$ cat src/rtl/cbb_ecc_pkg.sv
// Shared types and code-construction helpers for the SEC-DED scrubber and its codec.
// Codeword layout: {overall parity, check[EW-2:0], data[DW-1:0]}.
package cbb_ecc_pkg;

    localparam int DW_DEF = 64;
    localparam int EW_DEF = 8;
    localparam int CW     = DW_DEF + EW_DEF;

    typedef enum logic [2:0] {IDLE, WAIT, RD, RLAT, CHK, ENC, WR, NEXT} scrub_st_e;

    // Data bit i uses the i-th integer >= 3 that is not a power of two as its H-matrix column.
    function automatic int unsigned hcol(input int i);
        int n;
        int unsigned r;
        n = 0;
        r = 0;
        for (int v = 3; v < 2 * i + 16; v++) begin
            if ((v & (v - 1)) != 0) begin
                if (n == i) r = v;
                n++;
            end
        end
        return r;
    endfunction

    // Data bits covered by check bit j.
    function automatic logic [511:0] hmask(input int dw, input int j);
        logic [511:0] m;
        int n;
        m = '0;
        n = 0;
        for (int v = 3; v < 2 * dw + 16; v++) begin
            if (n < dw && (v & (v - 1)) != 0) begin
                if (v[j]) m[n] = 1'b1;
                n++;
            end
        end
        return m;
    endfunction

endpackage

$ cat src/rtl/cbb_ecc_dec.sv
// Registered SEC-DED decoder: corrects any single flip, flags even-weight multi-bit errors as DED.
module cbb_ecc_dec
    import cbb_ecc_pkg::*;
#(
    parameter int DW = 64,
    parameter int EW = 8
) (
    input  logic                 clk,
    input  logic                 rst_n,
    input  logic [DW+EW-1:0]     din,
    input  logic [DW+EW-1:0]     inj_flip,
    output logic [DW-1:0]        dout,
    output logic                 sec,
    output logic                 ded
);
    localparam int RW = EW - 1;

    logic [DW+EW-1:0] cw;
    logic [RW-1:0]    syn;
    logic [DW-1:0]    flip;
    logic             par;

    assign cw  = din ^ inj_flip;
    assign par = ^cw;

    for (genvar j = 0; j < RW; j++) begin : g_syn
        localparam logic [511:0] M = hmask(DW, j);
        assign syn[j] = cw[DW+j] ^ (^(cw[DW-1:0] & M[DW-1:0]));
    end

    for (genvar i = 0; i < DW; i++) begin : g_flip
        localparam int unsigned H = hcol(i);
        assign flip[i] = (syn == H[RW-1:0]);
    end

    // Odd overall parity means one flip; a flip in a check/parity bit leaves data untouched.
    always_ff @(posedge clk) begin
        if (!rst_n) begin
            dout <= '0;
            sec  <= 1'b0;
            ded  <= 1'b0;
        end else begin
            dout <= cw[DW-1:0] ^ (par ? flip : '0);
            sec  <= par;
            ded  <= !par && (syn != '0);
        end
    end

endmodule

$ cat src/rtl/cbb_ecc_enc.sv
// Registered SEC-DED encoder (extended Hamming), one cycle latency.
module cbb_ecc_enc
    import cbb_ecc_pkg::*;
#(
    parameter int DW = 64,
    parameter int EW = 8
) (
    input  logic                 clk,
    input  logic                 rst_n,
    input  logic [DW-1:0]        din,
    input  logic [DW+EW-1:0]     inj_flip,
    output logic [DW+EW-1:0]     dout
);
    localparam int RW = EW - 1;

    logic [RW-1:0] chk;

    for (genvar j = 0; j < RW; j++) begin : g_chk
        localparam logic [511:0] M = hmask(DW, j);
        assign chk[j] = ^(din & M[DW-1:0]);
    end

    always_ff @(posedge clk) begin
        if (!rst_n) dout <= '0;
        else        dout <= {^{chk, din}, chk, din} ^ inj_flip;
    end

endmodule

$ cat src/rtl/cbb_ecc_scrub.sv
// Background SEC-DED scrubber: reads each word, writes back corrected data on SEC, logs DED.
module cbb_ecc_scrub
    import cbb_ecc_pkg::*;
#(
    parameter int DW       = 64,
    parameter int EW       = 8,
    parameter int AW       = 10,
    parameter int DEPTH    = 1024,
    parameter int INTERVAL = 256,
    parameter int CNT_W    = 16
) (
    input  logic                 clk,
    input  logic                 rst_n,
    input  logic                 scrub_en,
    output logic                 mem_req,
    output logic                 mem_we,
    output logic [AW-1:0]        mem_addr,
    output logic [DW+EW-1:0]     mem_wdata,
    input  logic                 mem_gnt,
    input  logic [DW+EW-1:0]     mem_rdata,
    input  logic                 snp_wr,
    input  logic [AW-1:0]        snp_addr,
    output logic [CNT_W-1:0]     sec_cnt,
    output logic [CNT_W-1:0]     ded_cnt,
    output logic [AW-1:0]        ded_addr,
    output logic                 ded_irq,
    output logic                 pass_done,
    input  logic                 cnt_clr,
    output logic                 busy
);
    localparam int          IW   = (INTERVAL > 0) ? $clog2(INTERVAL + 1) : 1;
    localparam logic [AW-1:0] LAST = AW'(DEPTH - 1);

    scrub_st_e       state, nxt;
    logic [AW-1:0]   ptr;
    logic [IW-1:0]   icnt;
    logic            hz_q;
    logic            logged;
    logic [DW-1:0]   corr_q;
    logic [DW-1:0]   dec_dout;
    logic            dec_sec, dec_ded;
    logic            snp_hit;

    cbb_ecc_dec #(.DW(DW), .EW(EW)) u_dec (
        .clk(clk), .rst_n(rst_n), .din(mem_rdata), .inj_flip('0),
        .dout(dec_dout), .sec(dec_sec), .ded(dec_ded)
    );

    cbb_ecc_enc #(.DW(DW), .EW(EW)) u_enc (
        .clk(clk), .rst_n(rst_n), .din(corr_q), .inj_flip('0), .dout(mem_wdata)
    );

    assign snp_hit  = snp_wr && (snp_addr == ptr);
    assign mem_addr = ptr;
    assign busy     = !(state == IDLE || state == WAIT);

    always_comb begin
        nxt       = state;
        mem_req   = 1'b0;
        mem_we    = 1'b0;
        ded_irq   = 1'b0;
        pass_done = 1'b0;
        case (state)
            IDLE: if (scrub_en) nxt = (INTERVAL == 0) ? RD : WAIT;
            WAIT: begin
                if (!scrub_en)           nxt = IDLE;
                else if (icnt <= IW'(1)) nxt = RD;
            end
            RD: begin
                mem_req = 1'b1;
                if (mem_gnt) nxt = RLAT;
            end
            RLAT: nxt = CHK;
            CHK: begin
                if (dec_ded) begin
                    ded_irq = 1'b1;
                    nxt     = NEXT;
                end else if (dec_sec) nxt = ENC;
                else                  nxt = NEXT;
            end
            ENC: nxt = WR;
            // A functional write to this word since the read makes our corrected copy stale.
            WR: begin
                if (hz_q) nxt = NEXT;
                else begin
                    mem_req = 1'b1;
                    mem_we  = 1'b1;
                    if (mem_gnt) nxt = NEXT;
                end
            end
            NEXT: begin
                pass_done = (ptr == LAST);
                nxt       = scrub_en ? ((INTERVAL == 0) ? RD : WAIT) : IDLE;
            end
            default: nxt = IDLE;
        endcase
    end

    always_ff @(posedge clk) begin
        if (!rst_n) begin
            state    <= IDLE;
            ptr      <= '0;
            icnt     <= '0;
            hz_q     <= 1'b0;
            corr_q   <= '0;
            sec_cnt  <= '0;
            ded_cnt  <= '0;
            ded_addr <= '0;
            logged   <= 1'b0;
        end else begin
            state <= nxt;

            if (nxt == WAIT && state != WAIT) icnt <= IW'(INTERVAL);
            else if (state == WAIT)           icnt <= icnt - 1'b1;

            if (state == CHK) corr_q <= dec_dout;

            if (state == NEXT) hz_q <= 1'b0;
            else if (snp_hit && ((state == RD && mem_gnt) || state == RLAT || state == CHK ||
                                 state == ENC || state == WR))
                hz_q <= 1'b1;

            if (state == NEXT) ptr <= (ptr == LAST) ? '0 : ptr + 1'b1;

            // Clear wins over a same-cycle increment or log.
            if (cnt_clr) begin
                sec_cnt  <= '0;
                ded_cnt  <= '0;
                ded_addr <= '0;
                logged   <= 1'b0;
            end else if (state == CHK) begin
                if (dec_ded) begin
                    if (ded_cnt != '1) ded_cnt <= ded_cnt + 1'b1;
                    if (!logged) begin
                        ded_addr <= ptr;
                        logged   <= 1'b1;
                    end
                end else if (dec_sec) begin
                    if (sec_cnt != '1) sec_cnt <= sec_cnt + 1'b1;
                end
            end
        end
    end

endmodule

$ cat config.mk
export PLATFORM = asap7
export DESIGN_NAME = cbb_ecc_scrub
export DESIGN_NICKNAME = d
export VERILOG_FILES = /design/src/rtl/cbb_ecc_pkg.sv /design/src/rtl/cbb_ecc_dec.sv /design/src/rtl/cbb_ecc_enc.sv /design/src/rtl/cbb_ecc_scrub.sv
export SDC_FILE = /design/constraint.sdc
export NUM_CORES = 1
export LEC_CHECK = 0
export BUFFER_PORTS_ARGS = -buffer_cell BUFx4_ASAP7_75t_R
export CORE_UTILIZATION = 25
export CORNER = BC
export CTS_BUF_LIST = BUFx8_ASAP7_75t_R
export DETAILED_ROUTE_END_ITERATION = 16
export PLACE_DENSITY = 0.52
export SETUP_SLACK_MARGIN = 30.0
export SLEW_MARGIN = 40
export SYNTH_ARGS = -nofsm -noshare
export SYNTH_HDL_FRONTEND = slang
export SYNTH_SLANG_ARGS = --single-unit
$ cat constraint.sdc
# times in ps, capacitances in fF
create_clock -name clk -period 940 [get_ports clk]
set_clock_uncertainty 20 [all_clocks]
set_input_delay 188 -clock clk [delete_from_list [all_inputs] [get_ports clk]]
set_output_delay 188 -clock clk [all_outputs]
set_load 1 [all_outputs]
$ cat asap7_excerpts/config.mk
# Some lines of asap7/config.mk
# The design's config.mk overrides what is set with ?=.
export DONT_USE_CELLS          = *x1p*_ASAP7* *xp*_ASAP7*
export DONT_USE_CELLS          += SDF* ICG*
export IO_PLACER_H             ?= M4
export IO_PLACER_V             ?= M5
export MIN_ROUTING_LAYER       ?= M2
export MIN_CLK_ROUTING_LAYER   ?= M4
export MAX_ROUTING_LAYER       ?= M7
$ cat asap7_excerpts/tech.lef
# Some lines of asap7/lef/asap7_tech_1x_201209.lef
LAYER M2
  TYPE ROUTING ;
  DIRECTION HORIZONTAL ;
  WIDTH 0.018 ;
  PITCH 0.045 0.036 ;
END M2
LAYER M3
  TYPE ROUTING ;
  DIRECTION VERTICAL ;
  PITCH 0.036 ;
  WIDTH 0.018 ;
END M3
LAYER M4
  TYPE ROUTING ;
  DIRECTION HORIZONTAL ;
  PITCH 0.048 ;
  WIDTH 0.024 ;
END M4
LAYER M5
  TYPE ROUTING ;
  DIRECTION VERTICAL ;
  PITCH 0.048 ;
  WIDTH 0.024 ;
END M5
LAYER M6
  TYPE ROUTING ;
  DIRECTION HORIZONTAL ;
  PITCH 0.064 ;
  WIDTH 0.032 ;
END M6
LAYER M7
  TYPE ROUTING ;
  DIRECTION VERTICAL ;
  PITCH 0.064 ;
  WIDTH 0.032 ;
  TYPE ROUTING ;
  DIRECTION VERTICAL ;
END M7
# Some lines of asap7/lef/asap7sc7p5t_28_R_1x_220121a.lef
SITE asap7sc7p5t
  CLASS CORE ;
  SIZE 0.054 BY 0.270 ;
END asap7sc7p5t
$ cat asap7_excerpts/setRC.tcl
# Some lines of asap7/setRC.tcl
# kohm/um and fF/um, for estimates until the routed wires are extracted.
set_layer_rc -layer M2 -resistance 4.62311E-02 -capacitance 1.84542E-01
set_layer_rc -layer M3 -resistance 3.63251E-02 -capacitance 1.53955E-01
set_layer_rc -layer M4 -resistance 2.03083E-02 -capacitance 1.89434E-01
set_layer_rc -layer M5 -resistance 1.93005E-02 -capacitance 1.71593E-01
set_layer_rc -layer M6 -resistance 1.18619E-02 -capacitance 1.76146E-01
set_layer_rc -layer M7 -resistance 1.25311E-02 -capacitance 1.47030E-01
set_wire_rc -signal -resistance 3.23151E-02 -capacitance 1.73323E-01
set_wire_rc -clock -resistance 5.13971E-02 -capacitance 1.44549E-01
$ cat asap7_excerpts/cells.lib
/* Excerpt of the cell library that the flow read, with its values unchanged. Cells: for some kinds
   of gate, the type with the most instances after synthesis (run 1). It also covers part of the
   worst setup path after synthesis (run 1). Delay tables are given for some arcs of that path, cut
   to the rows and columns near its slews and loads. Where several tables fit an arc's edges, the
   slowest sets its delay; tables that set no delay on this path are left out. All files have the
   units and conditions of the first. Other cells, attributes and tables are omitted. */
/* asap7/lib/NLDM/asap7sc7p5t_INVBUF_RVT_FF_nldm_220122.lib.gz */
library (asap7sc7p5t_INVBUF_RVT_FF_nldm_211120) {
  delay_model : table_lookup;
  capacitive_load_unit (1,ff);
  leakage_power_unit : "1pW";
  time_unit : "1ps";
  voltage_unit : "1V";
  nom_temperature : 0;
  nom_voltage : 0.77;
  operating_conditions (PVT_0P77V_0C) {
    process : 1;
    temperature : 0;
    voltage : 0.77;
  }
  lu_table_template (delay_template_7x7_x1) {
    variable_1 : input_net_transition;
    variable_2 : total_output_net_capacitance;
  }
  cell (BUFx12f_ASAP7_75t_R) {
    area : 0.26244;
    pin (Y) {
      direction : output;
      function : "A";
      timing () {
        related_pin : "A";
        timing_sense : positive_unate;
        timing_type : combinational;
        cell_rise (delay_template_7x7_x1) {
          index_1 ("10, 20, 40");
          index_2 ("5.76, 11.52, 23.04");
          values ( \
            "13.2901, 15.1454, 18.3575", \
            "15.7783, 17.655, 20.8807", \
            "19.1883, 21.0962, 24.3763" \
          );
        }
      }
    }
    pin (A) {
      direction : input;
      capacitance : 2.60175;
    }
  }
  cell (BUFx6f_ASAP7_75t_R) {
    area : 0.1458;
    pin (Y) {
      direction : output;
      function : "A";
      timing () {
        related_pin : "A";
        timing_sense : positive_unate;
        timing_type : combinational;
        cell_rise (delay_template_7x7_x1) {
          index_1 ("10, 20");
          index_2 ("11.52, 23.04");
          values ( \
            "17.3573, 22.7503", \
            "19.9247, 25.3504" \
          );
        }
      }
    }
    pin (A) {
      direction : input;
      capacitance : 1.33316;
    }
  }
  cell (INVx1_ASAP7_75t_R) {
    area : 0.04374;
    leakage_power () {
      value : 32.6162;
    }
    pin (Y) {
      direction : output;
      function : "!A";
    }
    pin (A) {
      direction : input;
      capacitance : 0.683716;
    }
  }
}
/* asap7/lib/NLDM/asap7sc7p5t_OA_RVT_FF_nldm_211120.lib.gz */
library (asap7sc7p5t_OA_RVT_FF_nldm_211120) {
  lu_table_template (delay_template_7x7_x1) {
    variable_1 : input_net_transition;
    variable_2 : total_output_net_capacitance;
  }
  cell (OA21x2_ASAP7_75t_R) {
    area : 0.10206;
    pin (Y) {
      direction : output;
      function : "(A1 * B) + (A2 * B)";
      timing () {
        related_pin : "A1";
        timing_sense : positive_unate;
        timing_type : combinational;
        cell_rise (delay_template_7x7_x1) {
          index_1 ("5, 10");
          index_2 ("1.44, 2.88, 5.76");
          values ( \
            "15.7801, 18.3333, 22.7067", \
            "17.2546, 19.8084, 24.1784" \
          );
        }
      }
    }
    pin (A1) {
      direction : input;
      capacitance : 0.618357;
    }
    pin (A2) {
      direction : input;
      capacitance : 0.64849;
    }
    pin (B) {
      direction : input;
      capacitance : 0.636321;
    }
  }
  cell (OA31x2_ASAP7_75t_R) {
    area : 0.2187;
    pin (Y) {
      direction : output;
      function : "(A1 * B1) + (A2 * B1) + (A3 * B1)";
      timing () {
        related_pin : "A1";
        timing_sense : positive_unate;
        timing_type : combinational;
        cell_rise (delay_template_7x7_x1) {
          index_1 ("5, 10");
          index_2 ("1.44, 2.88");
          values ( \
            "21.0511, 23.8419", \
            "22.3755, 25.1763" \
          );
        }
      }
    }
    pin (A1) {
      direction : input;
      capacitance : 0.976859;
    }
    pin (A2) {
      direction : input;
      capacitance : 0.981166;
    }
    pin (A3) {
      direction : input;
      capacitance : 1.15869;
    }
    pin (B1) {
      direction : input;
      capacitance : 0.556164;
    }
  }
}
/* asap7/lib/NLDM/asap7sc7p5t_SIMPLE_RVT_FF_nldm_211120.lib.gz */
library (asap7sc7p5t_SIMPLE_RVT_FF_nldm_250407) {
  lu_table_template (delay_template_7x7) {
    variable_1 : input_net_transition;
    variable_2 : total_output_net_capacitance;
  }
  cell (NAND2x1_ASAP7_75t_R) {
    area : 0.08748;
    cell_leakage_power : 73.0228;
    leakage_power () {
      value : 73.0228;
    }
    pin (Y) {
      direction : output;
      function : "(!A) + (!B)";
    }
    pin (A) {
      direction : input;
      capacitance : 1.07898;
    }
    pin (B) {
      direction : input;
      capacitance : 1.08055;
    }
  }
  cell (XNOR2x1_ASAP7_75t_R) {
    area : 0.17496;
    pin (Y) {
      direction : output;
      function : "(A * B) + (!A * !B)";
      timing () {
        related_pin : "B";
        timing_sense : positive_unate;
        timing_type : combinational;
        when : "A";
        cell_rise (delay_template_7x7) {
          index_1 ("10, 20, 40");
          index_2 ("1.44, 2.88");
          values ( \
            "16.6891, 19.1478", \
            "18.4264, 20.9045", \
            "21.0044, 23.5344" \
          );
        }
      }
    }
    pin (A) {
      direction : input;
      capacitance : 1.68122;
    }
    pin (B) {
      direction : input;
      capacitance : 1.69924;
    }
  }
  cell (XNOR2x2_ASAP7_75t_R) {
    area : 0.16038;
    cell_leakage_power : 154.365;
    leakage_power () {
      value : 154.365;
    }
    pin (Y) {
      direction : output;
      function : "(A * B) + (!A * !B)";
      timing () {
        related_pin : "B";
        timing_sense : negative_unate;
        timing_type : combinational;
        when : "!A";
        cell_fall (delay_template_7x7) {
          index_1 ("5, 10");
          index_2 ("1.44, 2.88");
          values ( \
            "24.56, 27.1547", \
            "25.7601, 28.3497" \
          );
        }
      }
    }
    pin (A) {
      direction : input;
      capacitance : 1.08224;
    }
    pin (B) {
      direction : input;
      capacitance : 1.01434;
    }
  }
  cell (XOR2x2_ASAP7_75t_R) {
    area : 0.16038;
    pin (Y) {
      direction : output;
      function : "(A * !B) + (!A * B)";
      timing () {
        related_pin : "B";
        timing_sense : non_unate;
        timing_type : combinational;
        cell_rise (delay_template_7x7) {
          index_1 ("5, 10");
          index_2 ("2.88, 5.76, 11.52");
          values ( \
            "26.3745, 30.8549, 38.8895", \
            "28.0178, 32.4869, 40.5247" \
          );
        }
      }
    }
    pin (A) {
      direction : input;
      capacitance : 0.995826;
    }
    pin (B) {
      direction : input;
      capacitance : 1.08174;
    }
  }
}
/* asap7/lib/NLDM/asap7sc7p5t_SEQ_RVT_FF_nldm_220123.lib */
library (asap7sc7p5t_SEQ_RVT_FF_nldm_220123) {
  cell (DFFHQNx1_ASAP7_75t_R) {
    area : 0.2916;
    leakage_power () {
      value : 150.698;
    }
    pin (QN) {
      direction : output;
      function : "IQN";
    }
    pin (CLK) {
      direction : input;
      capacitance : 0.52201;
    }
    pin (D) {
      direction : input;
      capacitance : 0.62135;
    }
    ff (IQN,IQNN) {
      clocked_on : "CLK";
      next_state : "!D";
    }
  }
}
== Cells and area after synthesis (run 1), for the excerpt's cell types ==
{| class="wikitable"
|+ Cells by type
! cell type !! count !! area of all instances (um2)
|-
| DFFHQNx1 || 268 || 78.149
|-
| INVx1 || 263 || 11.504
|-
| XNOR2x2 || 258 || 41.378
|-
| NAND2x1 || 96 || 8.398
|-
| OA21x2 || 73 || 7.450
|-
| OA31x2 || 64 || 13.997
|-
| XOR2x2 || 30 || 4.811
|-
| XNOR2x1 || 11 || 1.925
|-
| BUFx12f || 5 || 1.312
|-
| BUFx6f || 3 || 0.437
|-
| types not in the excerpt (23) || 496 || 50.461
|-
| total || 1567 || 219.823
|}

== Slew, load and delay along the worst setup path after synthesis (run 1) ==
No wires, ideal clock.

* Path type: input to register
* Arrival at the input port: 188.0 ps

{| class="wikitable"
|+ Arc by arc
! cell type !! arc !! transitions !! input transition (ps) !! fanout !! load capacitance (fF) !! arc delay (ps) !! output arrival (ps)
|-
| XNOR2x2 || B->Y || rise->fall || 0.0 || 2 || 2.16 || 24.7 || 212.7
|-
| XNOR2x2 || A->Y || fall->rise || 10.4 || 1 || 1.01 || 21.3 || 234.0
|-
| XNOR2x2 || B->Y || rise->fall || 7.7 || 2 || 1.99 || 26.2 || 260.2
|-
| XOR2x2 || B->Y || fall->rise || 10.0 || 5 || 5.11 || 31.5 || 291.6
|-
| XNOR2x1 || B->Y || rise->rise || 19.6 || 1 || 1.68 || 18.8 || 310.4
|-
| XNOR2x1 || B->Y || rise->rise || 17.4 || 2 || 2.71 || 20.2 || 330.6
|-
| XOR2x1 || B->Y || rise->rise || 22.7 || 2 || 1.91 || 20.3 || 350.9
|-
| BUFx6f || A->Y || rise->rise || 19.7 || 10 || 17.80 || 22.8 || 373.7
|-
| BUFx12f || A->Y || rise->rise || 21.5 || 10 || 9.59 || 17.3 || 391.0
|-
| OA31x2 || A1->Y || rise->rise || 9.6 || 1 || 0.61 || 20.7 || 411.6
|-
| OA21x2 || A1->Y || rise->rise || 7.4 || 1 || 0.62 || 15.0 || 426.7
|}

* Arrival: 426.7 ps
* Required time: 904.9 ps
* Slack: 478.3 ps

==> report_table.html, run 1 <==
<table>
<tr><th>Metric</th><th>Value</th></tr>
<tr><th colspan="2">Status</th></tr>
<tr><td>Result of the run</td><td>finished, final reports clean</td></tr>
<tr><th colspan="2">Drt</th></tr>
<tr><td>DRT Wirelength</td><td>5670 um</td></tr>
<tr><td>Vias after detailed routing</td><td>13800</td></tr>
<tr><td>DRC</td><td>0</td></tr>
<tr><td>Detail Route M3 WL</td><td>2780 um</td></tr>
<tr><td>Average wire length per cell after detail routing</td><td>2.77 um</td></tr>
<tr><td>Detailed-route vias per instance</td><td>6.75</td></tr>
<tr><td>Top routing layer used</td><td>M5</td></tr>
<tr><td>First DRT Iteration DRCs</td><td>316</td></tr>
<tr><td>Count of antenna-violating nets left after detailed routing</td><td>0</td></tr>
<tr><td>Wire length the detailed router placed on M2</td><td>2330 um</td></tr>
<tr><td>DR pass1 iterations</td><td>6</td></tr>
<tr><td>M4 layer wire length in the routed design</td><td>383 um</td></tr>
<tr><th colspan="2">Synth</th></tr>
<tr><td>Number of synthesized register bits</td><td>268</td></tr>
<tr><td>Number of nets in the synthesized netlist</td><td>1655</td></tr>
<tr><td>Post-synthesis sequential area ratio</td><td>35.6%</td></tr>
<tr><td>Syn Std Cell Area</td><td>220 um2</td></tr>
<tr><td>Primary flip-flop cell chosen by synthesis mapping</td><td>DFFHQNx1</td></tr>
<tr><td>Synthesized netlist cell count</td><td>1567</td></tr>
<tr><td>Async set-reset flop share out of synthesis</td><td>0%</td></tr>
<tr><td>Warnings, synthesis</td><td>1</td></tr>
<tr><td>Distinct cell type count after synthesis</td><td>33</td></tr>
<tr><td>Mean instance size in the synthesized netlist</td><td>0.140 um2</td></tr>
<tr><th colspan="2">Clocking</th></tr>
<tr><td>Cells resized by post-CTS repair</td><td>0</td></tr>
<tr><td>Post-CTS setup buffers</td><td>0</td></tr>
<tr><td>Hold buffers post-CTS</td><td>0</td></tr>
<tr><td>Maximum clock path buffer count</td><td>3</td></tr>
<tr><td>Root Driver</td><td>BUFx8</td></tr>
<tr><td>Clock transition at path regs</td><td>12 ps</td></tr>
<tr><td>CTS Buf Count</td><td>35</td></tr>
<tr><td>Clock latency reported for the late side of the worst-skew pair</td><td>64 ps</td></tr>
<tr><td>CTS HTree Levels</td><td>2</td></tr>
<tr><td>TritonCTS clock tree</td><td>done</td></tr>
<tr><td>Sinks on the clock net</td><td>268</td></tr>
<tr><th colspan="2">Cells and area</th></tr>
<tr><td>Post-layout util</td><td>29.0%</td></tr>
<tr><td>Number of nets in the layout</td><td>1839</td></tr>
<tr><td>ANT cells</td><td>0</td></tr>
<tr><td>Filler instances</td><td>3910</td></tr>
<tr><td>Fraction of final layout cells sized beyond drive strength 1</td><td>51.4%</td></tr>
<tr><td>Layout Area Growth over Synthesis</td><td>15.0%</td></tr>
<tr><th colspan="2">GRT</th></tr>
<tr><td>Largest net degree at the start of global routing</td><td>196</td></tr>
<tr><td>First-pass GRT wire length</td><td>8070 um</td></tr>
<tr><td>Via count of the first global-routing pass</td><td>12900</td></tr>
<tr><td>Total global routing track utilization</td><td>6.66%</td></tr>
<tr><td>Leftover overflow at the end of global routing</td><td>0</td></tr>
<tr><th colspan="2">STA</th></tr>
<tr><td>Final-report setup violation count</td><td>0</td></tr>
<tr><td>Setup repair after global routing missed its margin</td><td>no</td></tr>
<tr><td>Min Clock Period, post-route</td><td>541 ps</td></tr>
<tr><td>Final count of pins violating max slew</td><td>0</td></tr>
<tr><td>Max Clk Rate</td><td>1850 MHz</td></tr>
<tr><td>Share of the clock period used by the worst path</td><td>57.5%</td></tr>
<tr><td>Slew HR</td><td>48.0%</td></tr>
<tr><td>Sum of negative setup slack</td><td>0 ps</td></tr>
<tr><td>Final Hold Fails</td><td>0</td></tr>
<tr><td>Slew at the pin closest to its max-slew limit</td><td>167 ps</td></tr>
<tr><th colspan="2">Setup path</th></tr>
<tr><td>Startpoint types</td><td>flop</td></tr>
<tr><td>Critical path capture point type</td><td>output port</td></tr>
<tr><td>Worst path top cell family by delay</td><td>simple AND/OR/NAND/NOR gates</td></tr>
<tr><td>Worst Path Arrival</td><td>333 ps</td></tr>
<tr><td>Category of the most critical setup path</td><td>reg2out</td></tr>
<tr><td>Cell-by-cell trace of the critical path</td><td>OR3x1 -&gt; OR3x1 -&gt; OR3x1 -&gt; OR3x1 -&gt; OR2x2 -&gt; OR3x1 -&gt; NOR2x1 -&gt; BUFx4</td></tr>
<tr><td>Required time of the critical path</td><td>732 ps</td></tr>
<tr><td>Worst stage delay on the critical path</td><td>58 ps</td></tr>
<tr><td>Most repeated library cell on the critical path</td><td>OR3x1</td></tr>
<tr><td>Critical-path top delay cell</td><td>DFFHQNx1</td></tr>
<tr><td>Sum of buffers and inverters on the critical path</td><td>1</td></tr>
<tr><td>Largest driver fanout on the critical path</td><td>10</td></tr>
<tr><th colspan="2">Floorplan</th></tr>
<tr><td>Horizontal extent of the die</td><td>31.7 um</td></tr>
<tr><td>Total die area</td><td>1000 um2</td></tr>
<tr><td>Core region area</td><td>871 um2</td></tr>
<tr><td>I/O pin count</td><td>217</td></tr>
<tr><td>Height of the die</td><td>31.7 um</td></tr>
<tr><td>Number of rows created at floorplan</td><td>109</td></tr>
<tr><td>Initial core utilization</td><td>25.2%</td></tr>
<tr><th colspan="2">Power</th></tr>
<tr><td>Power density normalized to cell area</td><td>7870 nW/um2</td></tr>
<tr><td>Switching Fraction</td><td>45.4%</td></tr>
<tr><td>Net Sw Power</td><td>0.000905 W</td></tr>
<tr><td>Leakage power</td><td>172 nW</td></tr>
<tr><td>Combinational power share</td><td>57.3%</td></tr>
<tr><td>Maximum vdd drop</td><td>6830 uV</td></tr>
<tr><td>Part of the power in the clock network</td><td>18.4%</td></tr>
<tr><td>Internal power contribution</td><td>0.00109 W</td></tr>
<tr><td>Sequential cell fraction of total power</td><td>24.4%</td></tr>
<tr><th colspan="2">Run</th></tr>
<tr><td>Max Cap Violations</td><td>0</td></tr>
<tr><th colspan="2">Placement</th></tr>
<tr><td>IO Port Bufs</td><td>216</td></tr>
<tr><td>Half-perimeter wire length after placement</td><td>4490 um</td></tr>
<tr><td>Gp weighted congestion</td><td>0.573</td></tr>
<tr><th colspan="2">Min path</th></tr>
<tr><td>Worst hold path class</td><td>reg2reg</td></tr>
</table>
## flip-flops by register name (all words and copies together), names as in the netlist
register and cells:
logged 1, ded_addr 10, state 3, u_enc.dout 72
mem_addr 10, hz_q 1, u_dec.ded 1, u_dec.sec 1
corr_q 64, icnt 9, u_dec.dout 64, ded_cnt 16
sec_cnt 16
## logic make-up after synthesis
group / after synthesis / synth area share [%]
buffers and inverters: 340 / 8.44
xor gates and xnor gates: 300 / 22.0
AOI/OAI and AO/OA: 288 / 18.7
DFF: 268 / 35.6
and+or+nand+nor: 371 / 15.3
## stage by stage
stage / hold WS, ps / area, um2 / std cells / total power (W) / worst slack (ps)
after floorplan: 16.7 / 220 / 1567 / 0.00164 / 478
after global placement: 17.7 / 243 / 1982 / 0.00154 / 349
after detailed placement: 18.9 / 243 / 1982 / 0.00155 / 350
after CTS: 19.3 / 251 / 2041 / 0.00191 / 393
after global routing: 20.6 / 253 / 2046 / 0.00204 / 383
final: 18.5 / 253 / 2046 / 0.00199 / 399
## cell type report
type	count	area [um2]	share of cell area (%)
tap	273	7.96	3.15
clock inverter	19	1.09	0.432
inverter	263	11.5	4.55
sequential	268	78.1	30.9
clock buffer	40	7.00	2.77
timing repair buffer	224	24.0	9.48
multi-input combinational	959	123	48.7
## cells in the final DEF, fill, tap and decap left out, types with 64 or more instances in the layout
cell | synthesis | layout
OA211x2 | 90 | 90
BUFx4 | 0 | 216
AND2x2 | 95 | 95
OA21x2 | 73 | 73
AND4x1 | 68 | 68
DFFHQNx1 | 268 | 268
OA31x2 | 64 | 64
INVx1 | 263 | 271
NAND2x1 | 96 | 96
XNOR2x2 | 258 | 258
## worst paths after layout
kind	start	endpoint	slack (ps)	cells after the start
worst max-delay path	state[0]	pass_done	399	8
worst min-delay path	icnt[8]	icnt[8]	19	1
worst max register to register	state[2]	sec_cnt[10]	614	9
worst min register to register	icnt[8]	icnt[8]	19	1
## per-layer routing
| metal | track usage [%] | up-vias |
|---|---|---|
| M7 | 0 | - |
| M5 | 1.49 | 0 |
| M6 | 0 | 0 |
| M3 | 13.8 | 648 |
| M4 | 1.79 | 167 |
| M2 | 15.1 | 7557 |
| M1 | - | 5445 |
## synthesized netlist by cell type (2+ instances only)
| library cell | instances | share of area [%] |
|---|---|---|
| AND2x2 | 95 | 3.8 |
| AND3x1 | 40 | 1.6 |
| AND4x1 | 68 | 3.2 |
| AO211x2 | 16 | 1.7 |
| AO21x1 | 10 | 0.40 |
| AO221x1 | 2 | 0.13 |
| AOI211x1 | 6 | 0.48 |
| AOI21x1 | 12 | 0.64 |
| BUFx12f | 5 | 0.60 |
| BUFx2 | 55 | 1.8 |
| BUFx3 | 12 | 0.48 |
| BUFx6f | 3 | 0.20 |
| DFFHQNx1 | 268 | 36 |
| INVx1 | 263 | 5.2 |
| NAND2x1 | 96 | 3.8 |
| NOR2x1 | 13 | 0.52 |
| OA211x2 | 90 | 4.8 |
| OA21x2 | 73 | 3.4 |
| OA31x2 | 64 | 6.4 |
| OAI21x1 | 13 | 0.69 |
| OR2x2 | 8 | 0.32 |
| OR3x1 | 38 | 1.5 |
| OR4x1 | 10 | 0.46 |
| OR5x1 | 2 | 0.11 |
| XNOR2x1 | 11 | 0.88 |
| XNOR2x2 | 258 | 19 |
| XOR2x2 | 30 | 2.2 |
## power groups by stage
stage	Clock [W]	Sequential (W)	Combinational [W]
floorplan	0	0.000493	0.00114
global placement	0	0.000498	0.00104
detailed placement	0	0.000498	0.00105
CTS	0.000373	0.000485	0.00105
global route	0.000388	0.000486	0.00117
finish	0.000366	0.000485	0.00114
(Power assumes the default switching activity.)
==> run 2, diff against run 1 <==
--- a/config.mk
+++ b/config.mk
@@ -5,6 +5,7 @@
 export SDC_FILE = /design/constraint.sdc
 export NUM_CORES = 1
 export LEC_CHECK = 0
+export ABC_AREA = 1
 export BUFFER_PORTS_ARGS = -buffer_cell BUFx4_ASAP7_75t_R
 export CORE_UTILIZATION = 25
 export CORNER = BC
==> constraint.sdc (replaced) <==
# times in ps, capacitances in fF
create_clock -name clk -period 520 [get_ports clk]
set_clock_uncertainty 20 [all_clocks]
set_input_delay 104 -clock clk [delete_from_list [all_inputs] [get_ports clk]]
set_output_delay 104 -clock clk [all_outputs]
set_load 1 [all_outputs]
==> run 2 against run 1 <==
Worst hold slack got worse by 1.4 ps. Sequential power grew 81%. Critical endpoint unchanged. Non-clock buffer count grew 1. Combinational power grew 46%. Final cell count up 7.6%. Utilization fell by 0.21 points.
==> report_table.html, run 2 <==
<table>
<tr><th>Metric</th><th>Value</th></tr>
<tr><th colspan="2">Synth</th></tr>
<tr><td>List of most frequent post-synthesis cells</td><td>XOR2x2, DFFHQNx1, INVx1, NOR2x1, AOI21x1</td></tr>
<tr><td>Mean instance size in the synthesized netlist</td><td>0.133 um2 (-5.2%)</td></tr>
<tr><td>Number of synthesized register bits</td><td>268 (unchanged)</td></tr>
<tr><td>Yosys top cell area share</td><td>34.1% (-1.5 points)</td></tr>
<tr><td>Most frequent cell after synthesis</td><td>XOR2x2</td></tr>
<tr><td>Syn Std Cell Area</td><td>229 um2 (+4.3%)</td></tr>
<tr><td>Top cell type by total area after synthesis</td><td>DFFHQNx1</td></tr>
<tr><td>Post-synthesis sequential area ratio</td><td>34.1% (-1.5 points)</td></tr>
<tr><td>Synthesized netlist cell count</td><td>1724 (+10%)</td></tr>
<tr><td>Warnings, synthesis</td><td>1 (unchanged)</td></tr>
<tr><td>Distinct cell type count after synthesis</td><td>34 (+3.0%)</td></tr>
<tr><td>Largest cells by area after synthesis</td><td>DFFHQNx1, XOR2x2, AOI21x1</td></tr>
<tr><td>Async set-reset flop share out of synthesis</td><td>0% (unchanged)</td></tr>
<tr><td>Primary flip-flop cell chosen by synthesis mapping</td><td>DFFHQNx1</td></tr>
<tr><td>Number of nets in the synthesized netlist</td><td>1812 (+9.5%)</td></tr>
<tr><th colspan="2">Setup path</th></tr>
<tr><td>Worst stage delay on the critical path</td><td>53 ps (-4 ps)</td></tr>
<tr><td>Startpoint types</td><td>flop</td></tr>
<tr><td>Worst path top cell family by delay</td><td>simple AND/OR/NAND/NOR gates</td></tr>
<tr><td>Total stage count of the critical path</td><td>10 (+2)</td></tr>
<tr><td>Largest driver fanout on the critical path</td><td>7 (-3)</td></tr>
<tr><td>Number of cell instances on the worst register-to-register path</td><td>15 (+6)</td></tr>
<tr><td>Sum of buffers and inverters on the critical path</td><td>2 (+1)</td></tr>
<tr><td>Worst Path Arrival</td><td>341 ps (+8 ps)</td></tr>
<tr><td>Critical-path top delay cell</td><td>DFFHQNx1</td></tr>
<tr><td>Category of the most critical setup path</td><td>reg2out</td></tr>
<tr><td>Cell-by-cell trace of the critical path</td><td>INVx1 -&gt; AND3x1 -&gt; AND2x2 -&gt; NAND2x1 -&gt; NOR2x1 -&gt; AND3x1 -&gt; AND3x1 -&gt; AND3x1 -&gt; AND2x2 -&gt; BUFx4</td></tr>
<tr><td>Critical path capture point type</td><td>output port</td></tr>
<tr><td>Required time of the critical path</td><td>396 ps (-336 ps)</td></tr>
<tr><td>Most repeated library cell on the critical path</td><td>AND3x1</td></tr>
<tr><th colspan="2">Cells and area</th></tr>
<tr><td>Biggest regs</td><td>u_enc.dout x72, corr_q x64, u_dec.dout x64</td></tr>
<tr><td>Area taken by multi-input logic gates</td><td>134 um2 (+8.6%)</td></tr>
<tr><td>Most frequent cells in the layout</td><td>XOR2x2, DFFHQNx1, INVx1</td></tr>
<tr><td>Filler instances</td><td>4017 (+2.7%)</td></tr>
<tr><td>Layout Area Growth over Synthesis</td><td>13.9%</td></tr>
<tr><td>ANT cells</td><td>0 (unchanged)</td></tr>
<tr><td>Most common library cell in the layout ignoring fill and taps</td><td>XOR2x2</td></tr>
<tr><td>Number of nets in the layout</td><td>1988 (+8.1%)</td></tr>
<tr><td>Number of flip-flops under the largest register name</td><td>72 (unchanged)</td></tr>
<tr><td>Post-layout util</td><td>28.8% (-0.21 points)</td></tr>
<tr><td>Area taken by flip-flops and latches</td><td>78.1 um2 (unchanged)</td></tr>
<tr><td>Fraction of final layout cells sized beyond drive strength 1</td><td>35.8% (-16 points)</td></tr>
<tr><td>Register containing the most flip-flops in the final layout</td><td>u_enc.dout</td></tr>
<tr><th colspan="2">Floorplan</th></tr>
<tr><td>Core region area</td><td>906 um2 (+4.1%)</td></tr>
<tr><td>Total die area</td><td>1040 um2 (+4.1%)</td></tr>
<tr><td>Number of rows created at floorplan</td><td>111 (+1.8%)</td></tr>
<tr><td>I/O pin count</td><td>217 (unchanged)</td></tr>
<tr><td>Initial core utilization</td><td>25.3% (+0.063 points)</td></tr>
<tr><td>Height of the die</td><td>32.3 um (+2.0%)</td></tr>
<tr><td>Horizontal extent of the die</td><td>32.3 um (+2.0%)</td></tr>
<tr><th colspan="2">Drt</th></tr>
<tr><td>DRT Wirelength</td><td>5440 um (-4.1%)</td></tr>
<tr><td>DRC</td><td>0 (unchanged)</td></tr>
<tr><td>First DRT Iteration DRCs</td><td>269 (-15%)</td></tr>
<tr><td>Count of antenna-violating nets left after detailed routing</td><td>0 (unchanged)</td></tr>
<tr><td>Detailed-route vias per instance</td><td>6.50 (-3.8%)</td></tr>
<tr><td>Vias after detailed routing</td><td>14300 (+3.5%)</td></tr>
<tr><td>DR pass1 iterations</td><td>4 (-2)</td></tr>
<tr><td>Average wire length per cell after detail routing</td><td>2.47 um (-11%)</td></tr>
<tr><th colspan="2">GRT</th></tr>
<tr><td>First-pass GRT wire length</td><td>8000 um (-0.92%)</td></tr>
<tr><td>Via count of the first global-routing pass</td><td>13600 (+5.5%)</td></tr>
<tr><td>Total global routing track utilization</td><td>6.16% (-0.50 points)</td></tr>
<tr><td>Largest net degree at the start of global routing</td><td>70 (-64%)</td></tr>
<tr><td>Leftover overflow at the end of global routing</td><td>0 (unchanged)</td></tr>
<tr><th colspan="2">Clocking</th></tr>
<tr><td>Clock latency reported for the late side of the worst-skew pair</td><td>66 ps (+2 ps)</td></tr>
<tr><td>Hold buffers post-CTS</td><td>0 (unchanged)</td></tr>
<tr><td>Root Driver</td><td>BUFx8</td></tr>
<tr><td>Sinks on the clock net</td><td>268 (unchanged)</td></tr>
<tr><td>CTS Buf Count</td><td>31 (-11%)</td></tr>
<tr><td>Clock transition at path regs</td><td>12 ps (about the same)</td></tr>
<tr><td>Cells resized by post-CTS repair</td><td>0 (unchanged)</td></tr>
<tr><td>CTS HTree Levels</td><td>1 (-1)</td></tr>
<tr><td>Post-CTS setup buffers</td><td>0 (unchanged)</td></tr>
<tr><td>Maximum clock path buffer count</td><td>3 (unchanged)</td></tr>
<tr><td>TritonCTS clock tree</td><td>done</td></tr>
<tr><th colspan="2">Placement</th></tr>
<tr><td>Post-Place Worst Slack</td><td>68.6 ps (-282 ps)</td></tr>
<tr><td>Half-perimeter wire length after placement</td><td>4500 um (+0.17%)</td></tr>
<tr><td>Gp weighted congestion</td><td>0.581 (+1.3%)</td></tr>
<tr><td>IO Port Bufs</td><td>216 (unchanged)</td></tr>
<tr><th colspan="2">Status</th></tr>
<tr><td>Result of the run</td><td>finished, final reports clean</td></tr>
<tr><th colspan="2">STA</th></tr>
<tr><td>Max Clk Rate</td><td>2150 MHz</td></tr>
<tr><td>Share of the clock period used by the worst path</td><td>89.4%</td></tr>
<tr><td>Setup repair after global routing missed its margin</td><td>no</td></tr>
<tr><td>Sum of negative setup slack</td><td>0 ps (unchanged)</td></tr>
<tr><td>Slew at the pin closest to its max-slew limit</td><td>175 ps (+8.24 ps)</td></tr>
<tr><td>Final-report setup violation count</td><td>0 (unchanged)</td></tr>
<tr><td>Min Clock Period, post-route</td><td>465 ps</td></tr>
<tr><td>Final WS setup</td><td>55.1 ps (-344 ps)</td></tr>
<tr><td>Final count of pins violating max slew</td><td>0 (unchanged)</td></tr>
<tr><td>Slew HR</td><td>45.4% (-2.6 points)</td></tr>
<tr><td>Final Hold Fails</td><td>0 (unchanged)</td></tr>
<tr><th colspan="2">Min path</th></tr>
<tr><td>Worst hold path class</td><td>reg2reg</td></tr>
<tr><td>Cell depth of the worst hold path</td><td>1 (unchanged)</td></tr>
<tr><th colspan="2">Power</th></tr>
<tr><td>Maximum vdd drop</td><td>7700 uV (+13%)</td></tr>
<tr><td>Leakage power</td><td>173 nW (+0.97%)</td></tr>
<tr><td>Power density normalized to cell area</td><td>12000 nW/um2 (+53%)</td></tr>
<tr><th colspan="2">Run</th></tr>
<tr><td>Max Cap Violations</td><td>0 (unchanged)</td></tr>
</table>
==> run 2: report_power, final <==
group	internal, W	switching [W]
Sequential	0.000853	0.0000276
Clock	0.000315	0.000285
Combinational	0.000670	0.000997
==> run 2: cell families after synthesis <==
group / after synthesis / share of synthesized area, %
AO/OA/AOI/OAI: 389 / 17.8
XOR/XNOR: 342 / 24.1
buffers and inverters: 327 / 7.55
flip-flops: 268 / 34.1
AND/OR/NAND/NOR: 398 / 16.6
==> run 2: cell type report <==
cell class	instances	share of cell area (%)
Clock inverter	21	0.441
Timing Repair Buffer	225	8.83
Clock buffer	35	2.34
Multi-Input combinational cell	1129	51.2
Tap cell	278	3.10
Sequential cell	268	29.9
Inverter	245	4.15
==> run 2: layer usage <==
metal	wire length (um)	GRT usage (%)
M6	0	0
M7	7	0.0695
M5	392	2.72
M4	301	1.38
M2	2280	14.3
M3	2460	11.7
==> run 2: path summary, 6_finish.rpt <==
kind	start	endpoint	slack, ps
max	state[1]	pass_done	55
min	sec_cnt[11]	sec_cnt[11]	17
max reg2reg	corr_q[56]	u_enc.dout[71]	168
min reg2reg	sec_cnt[11]	sec_cnt[11]	17
==> run 2: per-stage QoR <==
step	power (W)	cell area, um2	hold slack, ps	cells
global route	0.00324	261	17.8	2201
floorplan	0.00241	229	15.1	1724
CTS	0.00316	261	17.2	2201
finish	0.00315	261	17.2	2201
detailed placement	0.00257	254	16.6	2145
global placement	0.00257	254	16.1	2145
==> run 2: worst reg2reg max path, delay by kind of cell, from the launching register on <==
family,cells,stage delay [ps]
xor gates and xnor gates,1,29
DFF,1,74
AOI/OAI and AO/OA,6,63
buffers and inverters,3,71
and+or+nand+nor,5,81
